**config.mk**
```make
export PLATFORM = ihp-sg13g2
export DESIGN_NAME = hilo_mul_ctrl_flat
export DESIGN_NICKNAME = d
export VERILOG_FILES = /design/src/rtl/hilo_mul_ctrl_pkg.sv /design/src/rtl/hilo_mul_ctrl_if.sv /design/src/rtl/hilo_mul_ctrl_acc.sv /design/src/rtl/hilo_mul_ctrl.sv /design/src/flat_wrapper.sv
export SDC_FILE = /design/constraint.sdc
export NUM_CORES = 1
export LEC_CHECK = 0
export BUFFER_PORTS_ARGS = -buffer_cell sg13g2_buf_4
export CAP_MARGIN = 40
export CORE_MARGIN = 17
export CORE_UTILIZATION = 50
export CTS_BUF_LIST = sg13g2_buf_2
export DETAILED_ROUTE_END_ITERATION = 6
export PLACE_DENSITY_LB_ADDON = 0.1
export RECOVER_POWER = 50
export SYNTH_ARGS = -nofsm -noshare
export SYNTH_HDL_FRONTEND = slang
export SYNTH_SLANG_ARGS = --single-unit
```
**constraint.sdc**
```tcl
create_clock -name clk -period 4.8 [get_ports clk]
set_input_delay 0.72 -clock clk [delete_from_list [all_inputs] [get_ports clk]]
set_output_delay 0.72 -clock clk [all_outputs]
set_load 0.02 [all_outputs]
```
**src/rtl/hilo_mul_ctrl_pkg.sv**
```systemverilog
// Shared encodings for the HI/LO multiply controller: EX opcodes, FSM states and
// opcode-class predicates.
package hilo_mul_ctrl_pkg;

  localparam logic [3:0] OP_NOP   = 4'd0;
  localparam logic [3:0] OP_MULT  = 4'd1;
  localparam logic [3:0] OP_MULTU = 4'd2;
  localparam logic [3:0] OP_MTHI  = 4'd3;
  localparam logic [3:0] OP_MTLO  = 4'd4;
  localparam logic [3:0] OP_MADD  = 4'd5;
  localparam logic [3:0] OP_MADDU = 4'd6;
  localparam logic [3:0] OP_MSUB  = 4'd7;
  localparam logic [3:0] OP_MSUBU = 4'd8;
  localparam logic [3:0] OP_MFHI  = 4'd9;
  localparam logic [3:0] OP_MFLO  = 4'd10;

  typedef enum logic {
    ST_IDLE = 1'b0,
    ST_WAIT = 1'b1
  } state_t;

  function automatic logic is_mul_op(input logic [3:0] op);
    return (op == OP_MULT)  || (op == OP_MULTU) ||
           (op == OP_MADD)  || (op == OP_MADDU) ||
           (op == OP_MSUB)  || (op == OP_MSUBU);
  endfunction

  function automatic logic is_signed_op(input logic [3:0] op);
    return (op == OP_MULT) || (op == OP_MADD) || (op == OP_MSUB);
  endfunction

  // Every opcode that reads or writes HI/LO; 11-15 behave as NOP.
  function automatic logic is_hilo_op(input logic [3:0] op);
    return (op >= OP_MULT) && (op <= OP_MFLO);
  endfunction

endpackage

```
**src/rtl/hilo_mul_ctrl_if.sv**
```systemverilog
// Launch/return bus between the HI/LO controller and the two-cycle multiplier.
interface hilo_mul_ctrl_if #(
  parameter int W = 32
);
  logic           mul_en;
  logic           mul_sig;
  logic [W-1:0]   mul_a;
  logic [W-1:0]   mul_b;
  logic [2*W-1:0] mul_c;
  logic           mul_done;

  modport master (
    output mul_en, mul_sig, mul_a, mul_b,
    input  mul_c, mul_done
  );

  modport slave (
    input  mul_en, mul_sig, mul_a, mul_b,
    output mul_c, mul_done
  );
endinterface

```
**src/rtl/hilo_mul_ctrl_acc.sv**
```systemverilog
// Next-{hi,lo} selector: pass, accumulate or subtract the product, modulo 2^(2W).
module hilo_acc
  import hilo_mul_ctrl_pkg::*;
#(
  parameter int W = 32
) (
  input  logic [3:0]     op,
  input  logic [W-1:0]   hi,
  input  logic [W-1:0]   lo,
  input  logic [2*W-1:0] prod,
  output logic [2*W-1:0] nxt
);

  always_comb begin
    nxt = {hi, lo};
    case (op)
      OP_MULT, OP_MULTU: nxt = prod;
      OP_MADD, OP_MADDU: nxt = {hi, lo} + prod;
      OP_MSUB, OP_MSUBU: nxt = {hi, lo} - prod;
      default:           nxt = {hi, lo};
    endcase
  end

endmodule

```
**src/rtl/hilo_mul_ctrl.sv**
```systemverilog
// HI/LO controller: launches the multiplier from EX, retires its product into
// HI/LO one cycle later, and stalls HI/LO-class instructions meanwhile.
module hilo_mul_ctrl
  import hilo_mul_ctrl_pkg::*;
#(
  parameter int W = 32
) (
  input  logic                 clk,
  input  logic                 resetn,
  input  logic                 ex_valid,
  input  logic [3:0]           ex_op,
  input  logic [W-1:0]         ex_rs,
  input  logic [W-1:0]         ex_rt,
  input  logic                 ex_flush,
  output logic                 ex_stall,
  output logic [W-1:0]         mf_data,
  hilo_mul_ctrl_if.master      mul,
  output logic [W-1:0]         hi,
  output logic [W-1:0]         lo,
  output logic                 err
);

  state_t         state;
  logic [3:0]     pend_op;
  logic           live;
  logic           accept_mul;
  logic [2*W-1:0] hilo_nxt;

  // Gating with resetn keeps every combinational output at 0 while reset is held.
  assign live       = ex_valid && !ex_flush && resetn;
  assign accept_mul = (state == ST_IDLE) && live && is_mul_op(ex_op);

  assign mul.mul_en  = accept_mul;
  assign mul.mul_sig = accept_mul && is_signed_op(ex_op);
  assign mul.mul_a   = accept_mul ? ex_rs : '0;
  assign mul.mul_b   = accept_mul ? ex_rt : '0;

  assign ex_stall = (state == ST_WAIT) && ex_valid && is_hilo_op(ex_op);

  always_comb begin
    mf_data = '0;
    if (!ex_stall) begin
      if (ex_op == OP_MFHI)      mf_data = hi;
      else if (ex_op == OP_MFLO) mf_data = lo;
    end
  end

  hilo_acc #(.W(W)) u_acc (
    .op   (pend_op),
    .hi   (hi),
    .lo   (lo),
    .prod (mul.mul_c),
    .nxt  (hilo_nxt)
  );

  always_ff @(posedge clk or negedge resetn) begin
    if (!resetn) begin
      state   <= ST_IDLE;
      pend_op <= OP_NOP;
      hi      <= '0;
      lo      <= '0;
      err     <= 1'b0;
    end else begin
      case (state)
        ST_IDLE: begin
          if (live && ex_op == OP_MTHI) hi <= ex_rs;
          if (live && ex_op == OP_MTLO) lo <= ex_rs;
          if (accept_mul) begin
            pend_op <= ex_op;
            state   <= ST_WAIT;
          end
        end
        ST_WAIT: begin
          // A missing mul_done is flagged, but the product is still retired.
          if (!mul.mul_done) err <= 1'b1;
          if (!ex_flush) {hi, lo} <= hilo_nxt;
          state <= ST_IDLE;
        end
        default: state <= ST_IDLE;
      endcase
    end
  end

endmodule
```
**src/flat_wrapper.sv**
```systemverilog
// flat-port wrapper written by rule: the top's interface ports become plain ports
module hilo_mul_ctrl_flat import hilo_mul_ctrl_pkg::*;
#(
  parameter int W = 32
)
  (clk, resetn, ex_valid, ex_op, ex_rs, ex_rt, ex_flush, ex_stall, mf_data, hi, lo, err, mul_mul_en, mul_mul_sig, mul_mul_a, mul_mul_b, mul_mul_c, mul_mul_done);
  hilo_mul_ctrl_if #(.W(W)) mul_i ();
  input  logic clk;
  input  logic resetn;
  input  logic ex_valid;
  input  logic [3:0] ex_op;
  input  logic [W-1:0] ex_rs;
  input  logic [W-1:0] ex_rt;
  input  logic ex_flush;
  output logic ex_stall;
  output logic [W-1:0] mf_data;
  output logic [W-1:0] hi;
  output logic [W-1:0] lo;
  output logic err;
  output wire logic [$bits(mul_i.mul_en)-1:0] mul_mul_en;
  output wire logic [$bits(mul_i.mul_sig)-1:0] mul_mul_sig;
  output wire logic [$bits(mul_i.mul_a)-1:0] mul_mul_a;
  output wire logic [$bits(mul_i.mul_b)-1:0] mul_mul_b;
  input wire logic [$bits(mul_i.mul_c)-1:0] mul_mul_c;
  input wire logic [$bits(mul_i.mul_done)-1:0] mul_mul_done;
  assign mul_mul_en = mul_i.mul_en;
  assign mul_mul_sig = mul_i.mul_sig;
  assign mul_mul_a = mul_i.mul_a;
  assign mul_mul_b = mul_i.mul_b;
  assign mul_i.mul_c = mul_mul_c;
  assign mul_i.mul_done = mul_mul_done;
  hilo_mul_ctrl #(.W(W)) u_core (.clk(clk), .resetn(resetn), .ex_valid(ex_valid), .ex_op(ex_op), .ex_rs(ex_rs), .ex_rt(ex_rt), .ex_flush(ex_flush), .ex_stall(ex_stall), .mf_data(mf_data), .mul(mul_i), .hi(hi), .lo(lo), .err(err));
endmodule
```
Word-level counts from Yosys, hierarchy flattened:

Index checks and enable logic that the tools add are counted.

* flip-flop bits (word level): 70
* input bits: 137
* logic and storage cells: 70
* output and inout bits: 164

* add/sub/neg operators: 2
* $lt $le $gt $ge: 2
* bitwise logic cells: 2
* multiplexer cells: 14
* reduce and logical (&&, ||, !) cells: 25
* equal/unequal tests: 20

Operators by type and width (number)
* $mux 32: 9
* $pmux 64 s3: 1
* $pmux 32 s2: 2
* $add 64x64->64: 1
* $sub 64x64->64: 1
* $eq 4x3->1 const B: 7
* $eq 4x4->1 const B: 4
* $eq 4x2->1 const B: 3
* $logic_and 1x1->1: 10
* $eq 4x1->1 const B: 2
* $logic_or 1x1->1: 7
* $ne 2x2->1 const B: 3
* $reduce_and 3->1: 2
* $reduce_or 2->1: 3
* $ge 4x1->1 const B: 1
* $le 4x4->1 const B: 1
* $ne 4x4->1 const B: 1
* $reduce_and 2->1: 2
* $not 1->1: 2
* $pmux 1 s2: 1
* $logic_not 1->1: 1
* $mux 1: 1

Longest topological paths before layout:

Gate-level depths: netlist of run 1.

* word-level depth: 9
* mapped depth: 36
* mapped depth without buffers: 26

Modules after synthesis:

A second synthesis of run 1 with hierarchy kept.

* cell total of the unflattened synthesis: 2428
* area total of the unflattened synthesis: 26981.0 um^2

Modules (own cells, without submodules)
* hilo_acc: instances 1, area each 19051.5 um^2, cells each 1976, seq. area each 0.0 um^2
* hilo_mul_ctrl: instances 1, area each 7929.5 um^2, cells each 452, seq. area each 3429.2 um^2

Worst setup path before layout of run 1:

No wires, ideal clock.

* path type: input port to flip-flop
* start: input port mul_mul_c[0]
* end: register u_core.hi[31]
* stages on the path: 34
* slack: 340 ps
* library setup time: 127 ps
* buffers on the path: 8
* required time: 4673 ps
* arrival: 4333 ps
* cell sequence: buf_4 > or4_1 > buf_2 > buf_8 > or3_1 > buf_4 > o21ai_1 > xnor2_1 > a22oi_1 > nand2_1 > or2_1 > nand4_1 > buf_4 > o21ai_1 > a21o_2 > buf_8 > a21o_2 > a22oi_1 > o21ai_1 > a21o_1 > a22oi_1 > buf_4 > o21ai_1 > buf_4 > a22oi_1 > o21ai_1 > a21oi_2 > o21ai_1 > a22oi_1 > o21ai_1 > a21o_2 > and3_1 > o21ai_1 > a22oi_1

* word-level cells in the longest chain between the ends: 4
* elaborated cells between the ends (all ways): 5
* classes of those cells: add/sub (2); mux (3)

RTL lines
* from (decl): line flat_wrapper.sv:24 `input wire logic [$bits(mul_i.mul_c)-1:0] mul_mul_c;`
* $sub 64x64->64 or $add 64x64->64 (tied branches): line hilo_mul_ctrl_acc.sv:19, hilo_mul_ctrl_acc.sv:18
* $pmux 64 s3 (*): line hilo_mul_ctrl_acc.sv:16 `case (op)`
* $mux 32 (*): line hilo_mul_ctrl.sv:76 `if (!ex_flush) {hi, lo} <= hilo_nxt;`
* $pmux 32 s2 (*): line hilo_mul_ctrl.sv:64 `case (state)`
* to (signal assigned): line hilo_mul_ctrl.sv:66 `if (live && ex_op == OP_MTHI) hi <= ex_rs;`
* to (signal assigned): line hilo_mul_ctrl.sv:76
* to (decl): line hilo_mul_ctrl.sv:18 `output logic [W-1:0] hi,`

Every way passes the cells marked *; elsewhere a longest branch is shown, timed or not. The select of a mux whose other input is x is not followed.
A chain may end at the register's enable or synchronous reset.

Worst setup path in the final report of run 1:

* start: input port mul_mul_c[0]
* end: register u_core.hi[30]

The elaborated chain is that of the path after synthesis.

==> metrics.csv, run 1 <==
metric,value,unit
final_area,0.0278,sq mm
num_rows,57,
finalWorstPathRequiredPeriod,4.55,ns
dr_wl_metal3,35800,microns
leakage,1340,nW
overflow,0,
worstPathArrival,4.79,ns
gp_congestion,0.637,
post-route-util,59.0,%
fill_cells,2843,
crit_path_end_kind,flop,
layout_commonest_cell,buf_1,
numPortBuffers,300,
initial_core_util,51.1,%
place_area,0.0281,sq mm
maxCapViolCount,0,
min_period_over_period,94.8,%
syn_inst,2207,
synth.distinct_cells,36,
route.detailed.drc,0,
hpwlAfterDp,66200,microns
slowest_delay,0.24,ns
grt_usage,15.5,%
insertion_delay,0.37,ns
drtIter0Drc,1528,
syn_to_final_growth,15.6,%
tritoncts,done,
numCtsBuffers,17,
taps,0,
fp.coreArea,0.0472,sq mm
num_antenna_cells,0,
yosys_register_bits,70,
wl,78100,microns
setup-violations-final,0,
avgViaCountPerCell,6.72,
critical-path-slowest-cell,a221oi_1,
ys.flop_type,dfrbpq_1,
drv_slew,0,
path_common_cell,o21ai_1,
drv_fanout,1,
violations,fanout limit,
grt_pass1_vias,15978,
grt_pass1_wl,116000,microns
status,finished with violations,
cp-start-kind,primary input,
vias,17144,
max_slew.worst_pin.slew,0.657,ns
wl_metal2,35300,microns
final_cell_mix,"buf_1 (379), o21ai_1 (294), nor2_1 (235)",
clk_pin_slew_worst_paths,0.08,ns
fin_cells,2553,
hold_class,flop to flop,
worstSetupPathType,primary input to flop,
worstPathRequired,5.04,ns
ir_worst_vdd,6.89,mV
dr.pass1.iters,5,
cp_num_buf_inv,5,
nets,2682,
ys.warnings.count,1,
hold_ws,0.290,ns
fin_worst_skew,0.0225,ns
p_per_area,142,mW/mm^2
total_power,3.94,mW
grt_max_degree,17,
fmax,0.220,GHz
r2r_cells,31,
dp_cells,2516,
cp_top_family,compound AO/OA/AOI/OAI gates,
min_delay_path_depth,2,
r2r_slack,0.28,ns
h-tree-depth,4,
grt_antenna_before_repair,0,
wl_per_cell,30.6,microns
worst-path-stages,31,
clock_sinks,70,
hold_violations,0,
synth.yosys.seq_area_share,14.2,%
drive_gt1_share,10.8,%
die_w,253,microns
avgSynthCellArea,10.9,sq um
die-area,0.0642,sq mm
cts-root-buf,buf_2,
die_y,253,microns
syn-num-nets,2344,
critPathMaxFanout,7,
syn_area,0.0241,sq mm
cts_buffer_depth,2,
ios,301,
dr_wl_metal4,6880,microns
drtAntennaViolNets,0,
slew_headroom,73.8,%
## power breakdown
| part | switching (mW) | internal [mW] |
|---|---|---|
| Clock | 0.163 | 0.0756 |
| Sequential | 0.183 | 0.979 |
| Combinational | 1.56 | 0.973 |
## metrics by stage
stage               setup WS (ns)  setup TNS (ns)
global route              -0.0262         -0.0511
finish                      0.252               0
global placement           0.0746               0
detailed placement        -0.0272         -0.0455
floorplan                   0.340               0
CTS                         0.173               0
## per-layer routing
metal,GRT usage (%),vias to the layer above,share of wire [%]
Metal5,0,-,0.23
Metal3,25.6,917,46
Metal1,-,8276,-
Metal4,1.23,24,8.8
Metal2,36.5,7927,45
## final timing paths
check,startpoint,to
worst max-delay path,mul_mul_c[0],u_core.hi[30]$_DFFE_PN0P_
worst min-delay path,u_core.err$_DFFE_PN0P_,u_core.err$_DFFE_PN0P_
worst max register to register,u_core.pend_op[0]$_DFFE_PN0P_,u_core.hi[30]$_DFFE_PN0P_
worst min register to register,u_core.err$_DFFE_PN0P_,u_core.err$_DFFE_PN0P_
max in group asynchronous,resetn,u_core.hi[16]$_DFFE_PN0P_
min in group asynchronous,resetn,u_core.err$_DFFE_PN0P_
## timing repair
action / CTS / global route
endpoints found under the hold margin: 0 / 0
setup buffers: 0 / 10
hold buffers: 0 / 0
gates resized for setup: 0 / 3
setup endpoints to repair: 0 / 6
## flip-flops by register name, indices dropped and copies added (netlist names)
register,flops
u_core.err,1
u_core.state,1
u_core.pend_op,4
u_core.lo,32
u_core.hi,32
## final cells by class
cell class              count  area [sq um]  share of cell area, %
repair buffers            616          6150                   22.1
multi-input cells        1746         17500                   63.0
clock inverters            10          54.4                  0.196
flip-flops and latches     70          3430                   12.3
inverters                  94           512                   1.84
clock buffers              17           154                  0.554
## worst reg2reg max path, delay by kind of cell (launching register included)
family | cells | stage delay (ns)
DFF | 1 | 0.21
buffers and inverters | 5 | 0.67
and+or+nand+nor | 9 | 1.17
xor gates and xnor gates | 1 | 0.12
AOI/OAI and AO/OA | 16 | 2.24
## Yosys cell counts, drive strengths merged (44+ instances only)
library cell / n / area (sq um)
dfrbpq: 70 / 3430
nand2: 169 / 1230
inv: 94 / 512
xnor2: 125 / 1810
nand4: 44 / 479
a21o: 52 / 666
buf: 297 / 2600
and2: 79 / 717
nor2b: 90 / 816
nor2: 241 / 1770
nor3: 56 / 544
a21oi: 136 / 1240
a22oi: 88 / 955
o21ai: 294 / 2670
xor2: 64 / 929
a221oi: 79 / 1150
nand3: 69 / 626
## cell families (layout without fill, tap and decap cells)
group           after synthesis  in the layout  synth area share [%]
simple gates                891            891                  32.4
compound gates              649            649                  27.7
buf+inv                     391            737                  12.9
xor+xnor                    189            189                  11.4
flops                        70             70                  14.2
mux                          17             17                  1.28
Note: power is estimated with default switching activity, not from simulation.
==> run 2, diff against run 1 <==
==> constraint.sdc (replaced) <==
create_clock -name clk -period 5.7 [get_ports clk]
set_input_delay 0.855 -clock clk [delete_from_list [all_inputs] [get_ports clk]]
set_output_delay 0.855 -clock clk [all_outputs]
set_load 0.02 [all_outputs]
==> run 2 against run 1 <==
Compared with the run above:
- the run still ends with fanout limit unresolved
- die area stayed put
- cell count decreased by 2.4%
- hold slack gained 0.0018 ns
- power down 17%
- global-route usage hardly changed
- cell area decreased by 1.7%
- combinational power down 17%
- sequential share of layout area rose by 0.21 points
- flip-flop and latch count stayed put
- register-to-register slack improved by 0.19 ns
- core utilization fell by 1.0 points
- critical path type is now flop to flop
- largest cell class unchanged
==> metrics.csv, run 2 (same netlist as run 1, synthesis figures left out) <==
metric,value,unit
insertion_delay,0.37,ns
switching_share,48.8,%
crit_path_end_kind,flop,
worstSetupPathType,flop to flop,
wl_metal2,35900,microns
gp_congestion,0.627,
path_common_cell,o21ai_1,
route.detailed.drc,0,
pwr-share-clk,6.2,%
drtAntennaViolNets,0,
slowest_delay,0.35,ns
seqPwrFrac,29.7,%
numPortBuffers,300,
avgViaCountPerCell,6.77,
drive_gt1_share,10.7,%
setup-violations-final,0,
reg2reg_to,u_core.hi[31]$_DFFE_PN0P_,
grt_pass1_vias,15921,
reg2reg_from,u_core.pend_op[2]$_DFFE_PN0P_,
r2r_cells,29,
drv_slew,0,
cp-start-kind,flop,
rsz0062_at_grt,no,
holdPathEnd,u_core.err$_DFFE_PN0P_,
numCtsBuffers,17,
worstPathRequired,5.94,ns
grt_antenna_before_repair,1,
syn_to_final_growth,13.7,%
die-area,0.0642,sq mm
hold_violations,0,
num_rows,57,
p_comb_share,64.1,%
die_y,253,microns
h-tree-depth,4,
clk_pin_slew_worst_paths,0.07,ns
fmax,0.191,GHz
ios,301,
drv_fanout,1,
wl,78200,microns
grt_pass1_wl,116000,microns
dr_wl_metal4,6090,microns
tritoncts,done,
p_per_area,120,mW/mm^2
slew_headroom,76.1,%
power_switching,1.60,mW
grt_usage,15.5,%
wl_per_cell,31.4,microns
cts-root-buf,buf_2,
ir_worst_vdd,3.43,mV
intPower,1.68,mW
fin_worst_skew,0.0268,ns
dr.pass1.iters,5,
num_antenna_cells,0,
die_w,253,microns
nets,2620,
hold_class,flop to flop,
status,finished with violations,
post-route-util,58.0,%
crit_path_start,u_core.pend_op[2]$_DFFE_PN0P_,
fp.coreArea,0.0472,sq mm
finalWorstPathRequiredPeriod,5.23,ns
drtIter0Drc,1609,
min_from,u_core.err$_DFFE_PN0P_,
r2r_slack,0.47,ns
clock_sinks,70,
dr_wl_metal3,35500,microns
maxCapViolCount,0,
violations,fanout limit,
final_cell_mix,"buf_1 (323), o21ai_1 (294), nor2_1 (236)",
vias,16862,
critPathMaxFanout,8,
layout_commonest_cell,buf_1,
hpwlAfterDp,66000,microns
leakage,1360,nW
max_slew.worst_pin.slew,0.599,ns
largest_registers,"u_core.hi x32, u_core.lo x32, u_core.pend_op x4",
cts_buffer_depth,2,
min_period_over_period,91.8,%
grt_max_degree,17,
initial_core_util,51.1,%
overflow,0,
min_delay_path_depth,2,
worstPathArrival,5.47,ns
critical-path-slowest-cell,nor2b_1,
setup_tns,0,ns
taps,0,
## run 2: cell count changes in the layout (fill, tap and decap cells not counted), sizes merged
cell / before / now
buf: 632 / 571
dlygate4sd2: 1 / 0
## run 2: cell type report
| cell class | count | area, sq um |
|---|---|---|
| fillers | 2879 | 19800 |
| multi-input cells | 1746 | 17500 |
| flip-flops and latches | 70 | 3430 |
| clock inverters | 10 | 54.4 |
| clock buffers | 17 | 154 |
| inverters | 94 | 512 |
| repair buffers | 554 | 5690 |
## run 2: metrics by stage
stage                     cell area [sq um]  instances  hold slack (ns)  power (mW)  setup slack [ns]
after CTS                             27800       2486            0.301        3.31             0.364
final                                 27400       2491            0.292        3.28             0.468
after global routing                  27400       2491            0.315        3.51            0.0378
after detailed placement              27600       2459            0.280        3.11             0.219
after floorplan                       24100       2207            0.301        2.47              1.10
after global placement                27600       2459            0.279        3.07             0.337
## run 2: worst max path at each step
stage / depth (start not counted) / to
6_report: 29 / u_core.hi[31]$_DFFE_PN0P_
3_5_place_dp: 29 / u_core.hi[30]$_DFFE_PN0P_
3_3_place_gp: 27 / u_core.hi[30]$_DFFE_PN0P_
2_1_floorplan: 34 / u_core.hi[31]$_DFFE_PN0P_
4_1_cts: 28 / u_core.hi[31]$_DFFE_PN0P_
5_1_grt: 30 / u_core.hi[31]$_DFFE_PN0P_
## run 2: critical path, delay by kind of cell (launching register included)
kind,cells,cell delay (ns)
AOI/OAI and AO/OA,19,3.19
and+or+nand+nor,7,1.21
buffers and inverters,3,0.49
DFF,1,0.23
## run 2: power groups by stage
stage / registers [mW] / logic [mW] / clock network, mW
floorplan: 0.939 / 1.53 / 0
global placement: 0.982 / 2.09 / 0
global route: 0.987 / 2.29 / 0.226
CTS: 0.972 / 2.14 / 0.202
detailed placement: 0.984 / 2.12 / 0
finish: 0.973 / 2.10 / 0.204
## run 2: repair_timing
action,4_1_cts,5_1_grt
setup endpoints to repair,0,3
setup buffers,0,5
resized for setup,0,0
hold endpoints to repair,0,0
hold buffers,0,0
## run 2: routing by layer
| metal | share of wire [%] | track usage, % | vias to the layer above |
|---|---|---|---|
| Metal4 | 7.8 | 1.28 | 41 |
| Metal2 | 46 | 36.6 | 7810 |
| Metal1 | - | - | 8164 |
| Metal3 | 45 | 25.1 | 847 |
| Metal5 | 0.90 | 0.421 | - |
==> run 3, diff against run 2 <==
==> constraint.sdc (replaced) <==
create_clock -name clk -period 5.7 [get_ports clk]
set_input_delay 0.57 -clock clk [delete_from_list [all_inputs] [get_ports clk]]
set_output_delay 0.57 -clock clk [all_outputs]
set_load 0.02 [all_outputs]
==> run 3 against run 2 <==
Compared with the run above:
- cell count decreased by 0.36%
- combinational power about the same
- the flow still finishes with violations (fanout limit)
- highest routed layer unchanged
- hold slack got worse by 0.00093 ns
- clock skew decreased by 0.0083 ns
- via count increased by 0.39%
- critical endpoint unchanged
- first-iteration DRC count decreased by 1.1%
- critical path type unchanged
- power decreased by 0.33%
==> metrics.csv, run 3 (same netlist as run 1, synthesis figures left out) <==
metric,value,unit
p_per_area,120,mW/mm^2
wl,77400,microns
min_delay_path_depth,2,
drive_gt1_share,10.6,%
postCtsHoldBufs,0,
setup_tns,0,ns
gp_congestion,0.623,
clk_pin_slew_worst_paths,0.08,ns
cts-root-buf,buf_2,
grt_pass1_vias,15777,
initial_core_util,51.1,%
vias,16928,
maxCapViolCount,0,
wl_per_cell,31.2,microns
rsz0062_at_grt,no,
min_period_over_period,91.9,%
worstSetupPathType,flop to flop,
final_cell_mix,"buf_1 (317), o21ai_1 (294), nor2_1 (236)",
grt_max_degree,17,
drv_slew,0,
hold_violations,0,
num_rows,57,
crit_path_end_kind,flop,
die_w,253,microns
hpwlAfterDp,65500,microns
hold_class,flop to flop,
die-area,0.0642,sq mm
dr_wl_metal3,35600,microns
wl_metal2,35700,microns
h-tree-depth,4,
drtIter0Drc,1592,
max_slew.worst_pin.slew,0.645,ns
leakage,1360,nW
status,finished with violations,
worstPathRequired,5.95,ns
path_common_cell,o21ai_1,
finalWorstPathRequiredPeriod,5.24,ns
grt_pass1_wl,115000,microns
taps,0,
numPortBuffers,300,
syn_to_final_growth,13.3,%
drv_fanout,1,
grt_antenna_before_repair,0,
numCtsBuffers,17,
cts_buffer_depth,2,
slew_headroom,74.3,%
grt_usage,15.5,%
worstPathArrival,5.49,ns
slowest_delay,0.32,ns
dr.pass1.iters,7,
drtAntennaViolNets,0,
ios,301,
fp.coreArea,0.0472,sq mm
fin_worst_skew,0.0186,ns
hold_ws,0.291,ns
ir_worst_vdd,3.71,mV
critical-path-slowest-cell,nor2b_1,
num_antenna_cells,0,
clock_sinks,70,
r2r_cells,30,
nets,2611,
insertion_delay,0.37,ns
largest_registers,"u_core.hi x32, u_core.lo x32, u_core.pend_op x4",
cp-start-kind,flop,
violations,fanout limit,
overflow,0,
dr_wl_metal4,5880,microns
die_y,253,microns
setup-violations-final,0,
layout_commonest_cell,buf_1,
avgViaCountPerCell,6.82,
route.detailed.drc,0,
tritoncts,done,
critPathMaxFanout,8,
fmax,0.191,GHz
## run 3: cell types whose count changed in the layout (fill, tap and decap cells not counted)
cell | before | now
buf_1 | 323 | 317
buf_2 | 19 | 20
buf_4 | 229 | 225
## run 3: critical path: cells and delay by family (launching register included)
| kind | cells | cell delay, ns |
|---|---|---|
| flops | 1 | 0.24 |
| simple gates | 7 | 1.03 |
| buf+inv | 4 | 0.62 |
| xor+xnor | 1 | 0.22 |
| compound gates | 18 | 2.99 |
## run 3: report_power, final
group | internal, mW | switching [mW]
combinational | 0.787 | 1.30
sequential | 0.824 | 0.156
clock | 0.0637 | 0.140
## run 3: layout make-up
type	count	area, sq um
fill	2885	19900
sequential	70	3430
clock inverter	10	54.4
inverter	94	512
multi-input combinational	1746	17500
timing repair buffer	545	5590
clock buffer	17	154
## run 3: path summary, 6_finish.rpt
path                                          startpoint                         to  slack, ns
max in group asynchronous                         resetn   u_core.hi[6]$_DFFE_PN0P_       4.27
setup reg to reg           u_core.pend_op[2]$_DFFE_PN0P_  u_core.hi[31]$_DFFE_PN0P_       0.46
hold reg to reg                   u_core.err$_DFFE_PN0P_     u_core.err$_DFFE_PN0P_       0.29
hold / removal                    u_core.err$_DFFE_PN0P_     u_core.err$_DFFE_PN0P_       0.29
min in group asynchronous                         resetn     u_core.state$_DFF_PN0_       0.60
setup / recovery           u_core.pend_op[2]$_DFFE_PN0P_  u_core.hi[31]$_DFFE_PN0P_       0.46
## run 3: metal layers
layer | track usage (%) | share of wire, %
Metal2 | 37.0 | 46
Metal4 | 0.741 | 7.6
Metal3 | 25.3 | 46
Metal5 | 0.0854 | 0.37
## run 3: what timing repair did
action                     in CTS  in global routing
setup endpoints to repair       0                  1
gates resized for setup         0                  0
setup buffers                   0                  4
## run 3: through the flow
stage	area (sq um)	util (%)	power [mW]	setup WS, ns	instances
after floorplan	24100	-	2.47	1.39	2207
after global placement	27600	58.5	3.06	0.418	2451
after detailed placement	27600	58.5	3.10	0.322	2451
after CTS	27800	58.9	3.30	0.458	2478
after global routing	27300	57.8	3.49	0.140	2482
final	27300	57.8	3.27	0.460	2482
